## config.mk

```make
export PLATFORM = asap7
export DESIGN_NAME = expr_sig_compactor
export DESIGN_NICKNAME = d
export VERILOG_FILES = /design/src/rtl/expr_sig_compactor.sv
export SDC_FILE = /design/constraint.sdc
export NUM_CORES = 1
export LEC_CHECK = 0
export ABC_CLOCK_PERIOD_IN_PS = 1220
export BUFFER_PORTS_ARGS = -buffer_cell BUFx2_ASAP7_75t_R
export CORE_UTILIZATION = 35
export CORNER = TC
export DETAILED_ROUTE_END_ITERATION = 10
export SLEW_MARGIN = 20
export SYNTH_ARGS = -nofsm -noshare
export SYNTH_HDL_FRONTEND = slang
export SYNTH_SLANG_ARGS = --single-unit
```

## constraint.sdc

```tcl
# times in ps, capacitances in fF
create_clock -name clk -period 1220 [get_ports clk]
set_clock_uncertainty 5 [all_clocks]
set_input_delay 122 -clock clk [delete_from_list [all_inputs] [get_ports clk]]
set_output_delay 122 -clock clk [all_outputs]
set_load 0.5 [all_outputs]
```

## src/rtl/expr_sig_compactor.sv

```systemverilog
// MISR signature compactor for the 90-bit expression result bus: folds each
// accepted result into a 32-bit signature and compares it against a golden value.
module expr_sig_compactor #(
  parameter int                 Y_WIDTH   = 90,
  parameter int                 SIG_WIDTH = 32,
  parameter logic [SIG_WIDTH-1:0] POLY    = 32'h04C11DB7,
  parameter logic [SIG_WIDTH-1:0] SEED    = 32'hFFFFFFFF,
  parameter int                 CNT_WIDTH = 16
) (
  input  logic                 clk,
  input  logic                 rst,
  input  logic                 start,
  input  logic [CNT_WIDTH-1:0] num_vectors,
  input  logic [SIG_WIDTH-1:0] expected_sig,
  input  logic                 in_valid,
  output logic                 in_ready,
  input  logic [Y_WIDTH-1:0]   in_y,
  output logic                 busy,
  output logic                 done,
  output logic                 pass,
  output logic [SIG_WIDTH-1:0] signature,
  output logic [CNT_WIDTH-1:0] vec_count
);

  localparam int NW = (Y_WIDTH + SIG_WIDTH - 1) / SIG_WIDTH;
  localparam int PW = NW * SIG_WIDTH;

  typedef enum logic [1:0] {IDLE, RUN, DONE} state_t;

  state_t               state_q, state_d;
  logic [SIG_WIDTH-1:0] sig_q, sig_d;
  logic [CNT_WIDTH-1:0] cnt_q, cnt_d;
  logic [CNT_WIDTH-1:0] num_q, num_d;
  logic [SIG_WIDTH-1:0] exp_q, exp_d;
  logic                 pass_q, pass_d;

  logic [PW-1:0]        y_pad;
  logic [SIG_WIDTH-1:0] words [NW];
  logic [SIG_WIDTH-1:0] fold;
  logic [SIG_WIDTH-1:0] misr_next;
  logic [CNT_WIDTH-1:0] cnt_inc;

  // Zero-extend to a whole number of signature words and XOR them together.
  assign y_pad = PW'(in_y);

  generate
    for (genvar gi = 0; gi < NW; gi++) begin : g_word
      assign words[gi] = y_pad[gi*SIG_WIDTH +: SIG_WIDTH];
    end
  endgenerate

  always_comb begin
    fold = '0;
    for (int k = 0; k < NW; k++) begin
      fold = fold ^ words[k];
    end
  end

  assign misr_next = {sig_q[SIG_WIDTH-2:0], 1'b0}
                   ^ (sig_q[SIG_WIDTH-1] ? POLY : '0)
                   ^ fold;
  assign cnt_inc   = cnt_q + CNT_WIDTH'(1);

  always_ff @(posedge clk or posedge rst) begin
    if (rst) begin
      state_q <= IDLE;
      sig_q   <= SEED;
      cnt_q   <= '0;
      num_q   <= '0;
      exp_q   <= '0;
      pass_q  <= 1'b0;
    end else begin
      state_q <= state_d;
      sig_q   <= sig_d;
      cnt_q   <= cnt_d;
      num_q   <= num_d;
      exp_q   <= exp_d;
      pass_q  <= pass_d;
    end
  end

  always_comb begin
    state_d = state_q;
    sig_d   = sig_q;
    cnt_d   = cnt_q;
    num_d   = num_q;
    exp_d   = exp_q;
    pass_d  = pass_q;
    case (state_q)
      IDLE, DONE: begin
        if (start) begin
          sig_d   = SEED;
          cnt_d   = '0;
          num_d   = num_vectors;
          exp_d   = expected_sig;
          // A zero-length run resolves immediately against the seed.
          pass_d  = (num_vectors == '0) && (SEED == expected_sig);
          state_d = (num_vectors == '0) ? DONE : RUN;
        end
      end
      RUN: begin
        if (in_valid) begin
          sig_d = misr_next;
          cnt_d = cnt_inc;
          if (cnt_inc == num_q) begin
            state_d = DONE;
            pass_d  = (misr_next == exp_q);
          end
        end
      end
      default: state_d = IDLE;
    endcase
  end

  assign in_ready  = (state_q == RUN);
  assign busy      = (state_q == RUN);
  assign done      = (state_q == DONE);
  assign pass      = pass_q;
  assign signature = sig_q;
  assign vec_count = cnt_q;

endmodule
```

Yosys cells after proc, flatten, opt, wreduce, memory -nomap -nowiden
Index checks and enable logic that the tools add are counted.

operators by class
  multiplexer cells = 16
  reductions and logical operators = 9
  bitwise operators = 4
  add/subtract/negate cells = 1
  equality and inequality tests = 8

operator list
  cell                     number
  $mux W32                 2
  $pmux W32 S2             1
  $xor A32 B32 Y32         2
  $eq A32 B32 Y1           1
  $eq A32 B32 Y1 const A   1
  $mux W16                 2
  $pmux W16 S2             1
  $xor A32 B26 Y32         1
  $xor A32 B27 Y32         1
  $mux W27                 1
  $add A16 B1 Y16 const B  1
  $eq A16 B16 Y1           1
  $logic_not A16 Y1        1
  $mux W2                  4
  $reduce_and A3 Y1        2
  $ne A2 B2 Y1 const B     2
  $pmux W2 S2              1
  $reduce_and A4 Y1        1
  $mux W1                  3
  $eq A2 B1 Y1 const B     1
  $eq A2 B2 Y1 const B     1
  $logic_not A2 Y1         1
  $ne A2 B1 Y1 const B     1
  $pmux W1 S2              1
  4 further kinds          4

storage, ports and cells
  bits in registers = 99
  bits of input ports = 142
  logic and storage cells = 44

Depth between registers and ports, before layout
Gate-level depths: netlist of run 1.

  depth in word-level cells = 7
  gate-level depth with buffers = 10
  mapped depth without buffers = 8

Worst setup path after synthesis of run 1
Ideal clock, no wire load.

  path type = register to register
  start point = register cnt_q[2], in the netlist vec_count[2]
  end point = register state_q[1]
  buffers on the path = 1
  required time = 1196.3 ps
  cell stages (with the launch flop) = 10
  arrival = 383.5 ps
  slack = 812.8 ps
  cells stage by stage = DFFASRHQNx1 -> OR5x1 -> BUFx6f -> OR3x2 -> OR5x1 -> XNOR2x1 -> AND5x1 -> AO21x2 -> AO32x1 -> AO21x2

on the way
  cells in the longest elaborated chain, start to end = 4

RTL lines
  what                                line  text
  from (decl)                         32    logic [CNT_WIDTH-1:0] cnt_q, cnt_d;
  from (signal assigned)              75    cnt_q <= cnt_d;
  $add A16 B1 Y16                     62    assign cnt_inc = cnt_q + CNT_WIDTH'(1);
  $eq A16 B16 Y1                      105   if (cnt_inc == num_q) begin
  $ne A2 B1 Y1 (no source line)       --
  $reduce_and A3 Y1 (no source line)  --
  to (signal assigned)                73    state_q <= state_d;
  to (decl)                           30    state_t state_q, state_d;

Every way passes these cells.
A chain may end at the register's enable or synchronous reset.

Final worst setup path of run 1
  start point = register cnt_q[1], in the netlist vec_count[1]
  end point = register state_q[1]

Same word-level chain as after synthesis.

==> impl_metrics.csv, run 1 <==
group,metric,value,unit
timing,grt_setup_unrepaired,"false",
floorplan,die_w,18.7,um
power,power_frac_comb,52.7,%
placement,post_dp_cell_area,118,um^2
floorplan,floorplan.rows,61,
timing,final.min_clock_period,448,ps
setup_path,worst-endpoint-required,1268,ps
power,seq_power_share,32.8,%
clock_network,clock_tree.root_cell,"BUFx4_ASAP7_75t_R",
placement,dpl.hpwl,1770,um
final_layout,final_cells,1060,
drt,detail_route_m4_wl,215,um
final_layout,finalNetCount,1075,
clock_network,max-clock-path-buffers,2,
final_layout,commonest_cells_after_routing_fill_and_taps_aside,"BUFx2_ASAP7_75t_R, XNOR2x2_ASAP7_75t_R, DFFASRHQNx1_ASAP7_75t_R, TIEHIx1_ASAP7_75t_R, INVx1_ASAP7_75t_R",
drt,vias_per_cell,6.59,
final_layout,final_design_area_excluding_fillers,120,um^2
placement,place_inst,1044,
clock_network,clk_transition_reported_paths,31,ps
power,clkPwrFrac,14.4,%
clock_network,cts.sinks,99,
clock_network,cts_buf_count,9,
drt,residual_drc_count,0,
clock_network,cts_resized,0,
timing,finalHoldViolations,0,
setup_path,worst_setup_path_start_kind,"flop",
timing,max_slew.worst_pin.slew,227,ps
final_layout,fillCellCount,1458,
logic_synthesis,synth_area,97.9,um^2
floorplan,die-area,351,um^2
clock_network,ctsHtreeMaxLevel,3,
placement,gp_routability_congestion,0.568,
logic_synthesis,yosys_warnings,1,
drt,route.antenna.remaining_nets,0,
min_path,min_path_type,"reg2reg",
setup_path,worst_ep_arrival_time,496,ps
timing,finalMaxSlewViolations,0,
timing,worst_slew_margin_rel,29.1,%
power,powerDensity,3200,nW/um^2
logic_synthesis,postSynthCellCount,660,
drt,highest_layer,"M5",
drt,dr_total_vias,6988,
setup_path,worst-path-max-fanout,10,
floorplan,core,275,um^2
logic_synthesis,sequential_fraction_of_the_synthesis_area,38.3,%
clock_network,tritoncts,"done",
drt,dr.pass1.iters,4,
job,max_cap_viol_count,0,
grt,maximum_number_of_pins_on_one_net_before_global_route_repair,81,
grt,total_routing_usage_gr,7.95,%
final_layout,layout.cells.most_common,"BUFx2_ASAP7_75t_R",
power,sw_frac_of_total,34.3,%
drt,m3_wirelength,1030,um
timing,final.setup.tns,0,ps
drt,postRouteWirelength,2280,um
setup_path,endpoint_kind,"flop",
power,power_leakage,90.5,nW
power,total_switching_power,0.132,mW
clock_network,clk-insertion-delay-late,68,ps
logic_synthesis,ys_ff_latch,99,
floorplan,die_y,18.7,um
drt,routed_wirelength_normalized_by_instance_count,2.15,um
grt,grt_overflow_total,0,
timing,fmaxAchievable,2230,MHz
floorplan,io_pins,194,
final_layout,num_antenna_cells,0,
setup_path,timing.setup.critical_path_class,"reg2reg",
logic_synthesis,synth_cell_types,37,
timing,finalSetupViolations,0,
floorplan,floorplan.initialDensity,35.6,%
placement,port_buffer_count,193,
run_status,run_status,"finished, final reports clean",
clock_network,post_cts.repair.setup_buffers,0,
power,cell_internal_pwr,0.251,mW
drt,drtIter0Drc,113,
power,worst_ir_drop_vdd,0.00166,V
grt,global_route_wire_length_before_repair,3470,um
grt,grt_pass1_vias,6513,
final_layout,post_synthesis_to_final_layout_area_growth,22.1,%
clock_network,postCtsHoldBufs,0,
logic_synthesis,synth.avg_cell_area,0.148,um^2
final_layout,final_core_utilization,43.5,%
final_layout,post_route_cells_drive_above_1_share,49.1,%
timing,timing.final.crit_share,36.7,%
drt,m2Wirelength,908,um
==> path summary, 6_finish.rpt <==
kind,start,to,slack (ps),depth (start not counted)
setup / recovery,vec_count[1],state_q[1],772,8
hold / removal,signature[15],signature[15],58,1
setup reg to reg,vec_count[1],state_q[1],772,8
hold reg to reg,signature[15],signature[15],58,1
max in group asynchronous,rst,signature[21],930,3
min in group asynchronous,rst,vec_count[10],73,2
==> synth_stat cells <==
cell type / count / share of area, %
XNOR2x2_ASAP7_75t_R: 119 / 19
DFFASRHQNx1_ASAP7_75t_R: 99 / 38
INVx1_ASAP7_75t_R: 73 / 3.3
OA21x2_ASAP7_75t_R: 68 / 7.1
NAND2x1_ASAP7_75t_R: 51 / 4.6
AND3x1_ASAP7_75t_R: 39 / 3.5
BUFx2_ASAP7_75t_R: 31 / 2.3
XOR2x2_ASAP7_75t_R: 31 / 5.1
AOI21x1_ASAP7_75t_R: 21 / 2.5
AO21x1_ASAP7_75t_R: 20 / 1.8
AND4x1_ASAP7_75t_R: 16 / 1.7
AND2x2_ASAP7_75t_R: 9 / 0.80
AND5x1_ASAP7_75t_R: 9 / 1.1
OR2x2_ASAP7_75t_R: 9 / 0.80
OR3x1_ASAP7_75t_R: 9 / 0.80
OAI21x1_ASAP7_75t_R: 8 / 0.95
OR4x1_ASAP7_75t_R: 7 / 0.73
OR5x1_ASAP7_75t_R: 7 / 0.83
NOR2x1_ASAP7_75t_R: 6 / 0.54
AO32x1_ASAP7_75t_R: 5 / 0.60
OA211x2_ASAP7_75t_R: 3 / 0.36
AO21x2_ASAP7_75t_R: 2 / 0.21
AOI211x1_ASAP7_75t_R: 2 / 0.36
AOI221x1_ASAP7_75t_R: 2 / 0.42
BUFx6f_ASAP7_75t_R: 2 / 0.30
AO33x2_ASAP7_75t_R: 1 / 0.15
AOI22x1_ASAP7_75t_R: 1 / 0.15
BUFx3_ASAP7_75t_R: 1 / 0.089
NAND3x1_ASAP7_75t_R: 1 / 0.16
NOR3x1_ASAP7_75t_R: 1 / 0.16
OA22x2_ASAP7_75t_R: 1 / 0.15
OA31x2_ASAP7_75t_R: 1 / 0.22
OA33x2_ASAP7_75t_R: 1 / 0.15
OAI22x1_ASAP7_75t_R: 1 / 0.15
OR3x2_ASAP7_75t_R: 1 / 0.10
TIEHIx1_ASAP7_75t_R: 1 / 0.045
XNOR2x1_ASAP7_75t_R: 1 / 0.18
==> worst max-delay path, stage by stage (launching register included) <==
cell                     delay, ps
DFFASRHQNx1_ASAP7_75t_R         88
OR5x1_ASAP7_75t_R               83
OR3x2_ASAP7_75t_R               59
OR5x1_ASAP7_75t_R               64
XNOR2x1_ASAP7_75t_R             18
AND5x1_ASAP7_75t_R              43
AO21x2_ASAP7_75t_R              27
AO32x1_ASAP7_75t_R              26
AO21x2_ASAP7_75t_R              18
==> routing by layer <==
layer / up-vias / track usage (%)
M1: 2631 / -
M2: 3854 / 18.4
M3: 395 / 14.9
M4: 108 / 2.78
M5: 0 / 3.09
M6: 0 / 0
M7: - / 0
==> cell families after synthesis <==
logic type,count (synthesis),synth area share [%]
other cells,1,0.0447
xor+xnor,151,24.7
flops,99,38.3
buf+inv,107,5.95
compound gates,137,15.2
simple gates,165,15.7
==> power by group through the flow <==
stage	clock network [mW]	registers (mW)	logic [mW]
floorplan	0	0.122	0.165
global placement	0	0.129	0.202
detailed placement	0	0.129	0.203
CTS	0.0564	0.126	0.203
global route	0.0591	0.127	0.212
finish	0.0553	0.126	0.202
==> metrics by stage <==
stage          hold WS (ps)  power [mW]  worst slack, ps
3_3_place_gp           59.3       0.331              780
4_1_cts                59.2       0.386              773
2_1_floorplan          56.5       0.287              662
5_1_grt                61.3       0.398              763
6_report               58.3       0.383              772
3_5_place_dp           60.5       0.331              778
==> state kept, by name, summed over array words and instances (netlist names) <==
register / count
exp_q: 32
state_q: 2
num_q: 16
signature: 32
vec_count: 16
pass: 1
==> final cells by class <==
type / count / area, um^2 / area share (%)
well taps: 122 / 3.56 / 2.97
clock buffers: 10 / 1.12 / 0.939
tie cells: 99 / 4.33 / 3.62
flip-flops and latches: 99 / 37.5 / 31.4
multi-input cells: 453 / 54.5 / 45.6
inverters: 73 / 3.22 / 2.69
clock inverters: 6 / 0.773 / 0.646
repair buffers: 198 / 14.5 / 12.1
Note: power is estimated with default switching activity, not from simulation.
==> run 2, diff against run 1 <==
- ABC_CLOCK_PERIOD_IN_PS: 1220 -> 460
- clock period: 1220 -> 460 ps (I/O delays scaled with it)
==> run 2 against run 1 <==
Against the previous run: wire length grew 3.0%; maximum frequency grew 5.4%; die area is the same; combinational power grew to 2.8 times the previous value; worst hold slack lost 51 ps; total power grew to 2.7 times the previous value; highest routed layer unchanged.
==> impl_metrics.csv, run 2 (synthesis gave the netlist of run 1 again) <==
group,metric,value,unit
placement,gp_routability_congestion,0.569,
floorplan,floorplan.rows,61,
final_layout,finalNetCount,1133,
drt,routed_wirelength_normalized_by_instance_count,2.10,um
floorplan,io_pins,194,
timing,finalMaxSlewViolations,0,
run_status,run_status,"finished, final reports clean",
grt,global_route_wire_length_before_repair,3530,um
power,powerDensity,8200,nW/um^2
final_layout,final_design_area_excluding_fillers,125,um^2
setup_path,timing.setup.critical_path_class,"reg2reg",
placement,place_inst,1054,
final_layout,post_synthesis_to_final_layout_area_growth,27.6,%
drt,vias_per_cell,6.44,
drt,dr_total_vias,7202,
min_path,min_path_type,"in2reg",
drt,route.antenna.remaining_nets,0,
timing,finalHoldViolations,0,
drt,residual_drc_count,0,
grt,maximum_number_of_pins_on_one_net_before_global_route_repair,131,
final_layout,commonest_cells_after_routing_fill_and_taps_aside,"BUFx2_ASAP7_75t_R, XNOR2x2_ASAP7_75t_R, DFFASRHQNx1_ASAP7_75t_R, TIEHIx1_ASAP7_75t_R, INVx1_ASAP7_75t_R",
final_layout,fillCellCount,1434,
clock_network,max-clock-path-buffers,2,
clock_network,cts.sinks,99,
clock_network,post_cts.repair.setup_buffers,0,
drt,drtIter0Drc,142,
power,power_leakage,98.1,nW
setup_path,worst_ep_arrival_time,472,ps
final_layout,final_cells,1118,
timing,final.min_clock_period,425,ps
drt,postRouteWirelength,2350,um
timing,max_slew.worst_pin.slew,148,ps
setup_path,worst-endpoint-required,506,ps
clock_network,ctsHtreeMaxLevel,3,
grt,grt_overflow_total,0,
placement,dpl.hpwl,1820,um
timing,worst_slack,34.7,ps
timing,final.setup.tns,0,ps
timing,timing.final.crit_share,92.5,%
setup_path,worst-path-max-fanout,7,
clock_network,tritoncts,"done",
floorplan,die_w,18.7,um
timing,grt_setup_unrepaired,"false",
placement,place_ws,41.7,ps
floorplan,die_y,18.7,um
drt,dr.pass1.iters,3,
final_layout,post_route_cells_drive_above_1_share,52.1,%
grt,grt_pass1_vias,6856,
grt,total_routing_usage_gr,8.09,%
floorplan,floorplan.initialDensity,35.6,%
job,max_cap_viol_count,0,
timing,timing.hold.ws,6.93,ps
clock_network,clk-insertion-delay-late,69,ps
floorplan,die-area,351,um^2
final_layout,num_antenna_cells,0,
clock_network,clk_transition_reported_paths,33,ps
power,worst_ir_drop_vdd,0.00419,V
timing,worst_slew_margin_rel,53.7,%
setup_path,worst_setup_path_start_kind,"flop",
final_layout,layout.cells.most_common,"BUFx2_ASAP7_75t_R",
timing,fmaxAchievable,2350,MHz
placement,post_dp_cell_area,119,um^2
clock_network,clock_tree.root_cell,"BUFx4_ASAP7_75t_R",
floorplan,core,275,um^2
timing,finalSetupViolations,0,
setup_path,endpoint_kind,"flop",
clock_network,cts_buf_count,9,
placement,port_buffer_count,193,
==> run 2: cell types whose count changed in the layout (fill, tap and decap cells not counted) <==
cell,change
BUFx2_ASAP7_75t_R,+48
BUFx3_ASAP7_75t_R,+8
INVx4_ASAP7_75t_R,-3
BUFx24_ASAP7_75t_R,+2
BUFx6f_ASAP7_75t_R,+2
CKINVDCx5p33_ASAP7_75t_R,+1
INVx3_ASAP7_75t_R,+1
INVx6_ASAP7_75t_R,-1
==> run 2: per-layer routing <==
metal	part of all wire, %	track usage, %	wire length (um)
M5	4.8	2.86	114
M6	0	0	0
M2	41	19.1	958
M3	46	15.4	1080
M4	8.5	2.38	200
M7	0	0	0
==> run 2: metrics by stage <==
| stage | total power, mW | utilization (%) |
|---|---|---|
| final | 1.03 | 45.5 |
| after global routing | 1.06 | 45.5 |
| after CTS | 1.03 | 45.1 |
| after detailed placement | 0.883 | 43.2 |
| after global placement | 0.883 | 43.2 |
| after floorplan | 0.760 | - |
==> run 2: path summary, 6_finish.rpt <==
| check | cells past startpoint | end | from | slack (ps) |
|---|---|---|---|---|
| max | 8 | state_q[1] | vec_count[4] | 35 |
| min | 3 | exp_q[9] | expected_sig[9] | 7 |
| max reg2reg | 8 | state_q[1] | vec_count[4] | 35 |
| min reg2reg | 1 | signature[15] | signature[15] | 60 |
| max in group asynchronous | 4 | signature[18] | rst | 309 |
| min in group asynchronous | 3 | vec_count[15] | rst | 13 |
==> run 2: critical path, stage by stage, from the launching register on <==
cell                     delay (ps)
DFFASRHQNx1_ASAP7_75t_R          78
OR5x1_ASAP7_75t_R                74
OR3x2_ASAP7_75t_R                55
OR5x1_ASAP7_75t_R                64
XNOR2x1_ASAP7_75t_R              20
AND5x1_ASAP7_75t_R               43
AO21x2_ASAP7_75t_R               27
AO32x1_ASAP7_75t_R               26
AO21x2_ASAP7_75t_R               18
==> run 2: report_power, final <==
| part | switching [mW] | leakage [nW] | internal [mW] |
|---|---|---|---|
| Combinational | 0.211 | 77.6 | 0.346 |
| Sequential | 0.0454 | 18.6 | 0.278 |
| Clock | 0.0906 | 1.96 | 0.0538 |
| Total | 0.347 | 98.1 | 0.678 |
==> run 2: what timing repair did <==
action,CTS,global route
gates resized for setup,0,0
hold buffers,45,1
hold endpoints to repair,57,1
endpoints found under the setup margin,0,0
==> run 2: cell type report <==
type	count	area [um^2]	area share, %
multi-input combinational	453	54.5	43.6
sequential	99	37.5	30.0
timing repair buffer	256	19.7	15.8
tie	99	4.33	3.47
tap	122	3.56	2.85
inverter	73	3.22	2.58
clock buffer	12	1.27	1.02
clock inverter	4	0.787	0.630
==> run 3, diff against run 2 <==
- CORE_MARGIN: unset -> 1.5
==> run 3 against run 2 <==
Against the previous run: wire length up 5.9%; clock power up 9.7%; critical path type unchanged; sequential share of layout area up 0.16 points; maximum frequency up 2.6%; via count up 2.0%.
==> impl_metrics.csv, run 3 (synthesis gave the netlist of run 1 again) <==
group,metric,value,unit
timing,finalHoldViolations,0,
final_layout,num_antenna_cells,0,
floorplan,floorplan.initialDensity,35.6,%
grt,grt_overflow_total,0,
final_layout,layout.cells.most_common,"BUFx2_ASAP7_75t_R",
setup_path,endpoint_kind,"flop",
grt,global_route_wire_length_before_repair,3750,um
grt,globalRoutem2Util,17.7,%
setup_path,worst-endpoint-required,507,ps
grt,gr-usage-m4,2.28,%
final_layout,fillCellCount,1454,
drt,vias_per_cell,6.59,
timing,worst_slack,45.5,ps
final_layout,commonest_cells_after_routing_fill_and_taps_aside,"BUFx2_ASAP7_75t_R, XNOR2x2_ASAP7_75t_R, DFFASRHQNx1_ASAP7_75t_R, TIEHIx1_ASAP7_75t_R, INVx1_ASAP7_75t_R",
final_layout,post_route_cells_drive_above_1_share,52.0,%
clock_network,cts.sinks,99,
placement,place_ws,56.1,ps
clock_network,ctsHtreeMaxLevel,3,
clock_network,cts_buf_count,9,
grt,global_route.peak_usage_layer,"M2",
placement,dpl.hpwl,1950,um
clock_network,clk_transition_reported_paths,31,ps
drt,route.antenna.remaining_nets,0,
setup_path,worst_ep_arrival_time,461,ps
drt,dr_total_vias,7347,
timing,final.setup.tns,0,ps
timing,fmaxAchievable,2410,MHz
drt,routed_wirelength_normalized_by_instance_count,2.23,um
clock_network,tritoncts,"done",
floorplan,die-area,389,um^2
drt,drtIter0Drc,166,
grt,total_routing_usage_gr,7.62,%
power,power_leakage,95.7,nW
placement,gp_routability_congestion,0.559,
min_path,min_path_type,"in2reg",
placement,post_dp_cell_area,119,um^2
clock_network,clock_tree.root_cell,"BUFx4_ASAP7_75t_R",
timing,finalMaxSlewViolations,0,
final_layout,final_design_area_excluding_fillers,124,um^2
power,worst_ir_drop_vdd,0.00459,V
setup_path,r2r-start,"vec_count[4]",
timing,worst_slew_margin_rel,36.8,%
setup_path,timing.setup.critical_path_class,"reg2reg",
floorplan,io_pins,194,
final_layout,finalNetCount,1130,
floorplan,die_w,19.7,um
grt,global_routing_usage_on_m3,14.6,%
clock_network,max-clock-path-buffers,2,
timing,grt_setup_unrepaired,"false",
final_layout,multiInputGateArea,54.5,um^2
setup_path,worst-path-max-fanout,9,
drt,postRouteWirelength,2490,um
grt,maximum_number_of_pins_on_one_net_before_global_route_repair,69,
timing,final.min_clock_period,415,ps
floorplan,core,275,um^2
final_layout,final-seq-area,37.5,um^2
placement,port_buffer_count,193,
floorplan,floorplan.rows,61,
drt,dr.pass1.iters,2,
grt,grt_pass1_vias,6902,
clock_network,cts_resized,0,
timing,timing.final.crit_share,90.1,%
min_path,holdCritStartpoint,"in_valid",
floorplan,die_y,19.7,um
timing,finalSetupViolations,0,
power,powerDensity,8380,nW/um^2
run_status,run_status,"finished, final reports clean",
final_layout,post_synthesis_to_final_layout_area_growth,26.9,%
drt,residual_drc_count,0,
setup_path,critPathLaunch,"vec_count[4]",
timing,max_slew.worst_pin.slew,202,ps
clock_network,clk-insertion-delay-late,69,ps
setup_path,ff2ff_setup_slack,45,ps
setup_path,worst_setup_path_start_kind,"flop",
job,max_cap_viol_count,0,
-- run 3: what timing repair did --
action / CTS / global route
hold buffers: 45 / 0
hold endpoints to repair: 79 / 0
setup buffers: 0 / 0
-- run 3: layer usage --
layer	routed length, um	share of wire (%)
M5	134	5.4
M2	981	39
M7	0	0
M6	0	0
M4	223	9.0
M3	1150	46
-- run 3: power breakdown --
| part | internal (mW) | switching [mW] | total [mW] |
|---|---|---|---|
| combinational | 0.346 | 0.213 | 0.559 |
| clock | 0.0625 | 0.0958 | 0.158 |
| sequential | 0.278 | 0.0458 | 0.324 |
-- run 3: path summary, 6_finish.rpt --
| check | end | cells after the start |
|---|---|---|
| worst max-delay path | state_q[1] | 9 |
| worst min-delay path | state_q[0] | 3 |
| worst max register to register | state_q[1] | 9 |
| worst min register to register | signature[15] | 1 |
| max in group asynchronous | signature[13] | 4 |
| min in group asynchronous | vec_count[10] | 3 |
-- run 3: worst max-delay path: stages (launching register included) --
cell	delay, ps
DFFASRHQNx1_ASAP7_75t_R	79
OR5x1_ASAP7_75t_R	59
BUFx3_ASAP7_75t_R	32
OR5x1_ASAP7_75t_R	51
XNOR2x2_ASAP7_75t_R	30
XOR2x2_ASAP7_75t_R	34
AND5x1_ASAP7_75t_R	36
AO21x2_ASAP7_75t_R	28
AO32x1_ASAP7_75t_R	26
AO21x2_ASAP7_75t_R	18
-- run 3: layout make-up --
type | instances | area share (%)
Tie cell | 99 | 3.48
Clock buffer | 12 | 1.13
Inverter | 73 | 2.59
Clock inverter | 4 | 0.715
Sequential cell | 99 | 30.2
Timing Repair Buffer | 253 | 15.2
Tap cell | 122 | 2.86
Multi-Input combinational cell | 453 | 43.9
-- run 3: through the flow --
step | instances | util [%] | hold WS [ps] | total power, mW
floorplan | 758 | - | 51.7 | 0.760
global placement | 1054 | 43.2 | 60.1 | 0.885
detailed placement | 1054 | 43.2 | 61.3 | 0.886
CTS | 1115 | 45.2 | 4.01 | 1.05
global route | 1115 | 45.2 | 1.54 | 1.08
finish | 1115 | 45.2 | 5.41 | 1.04
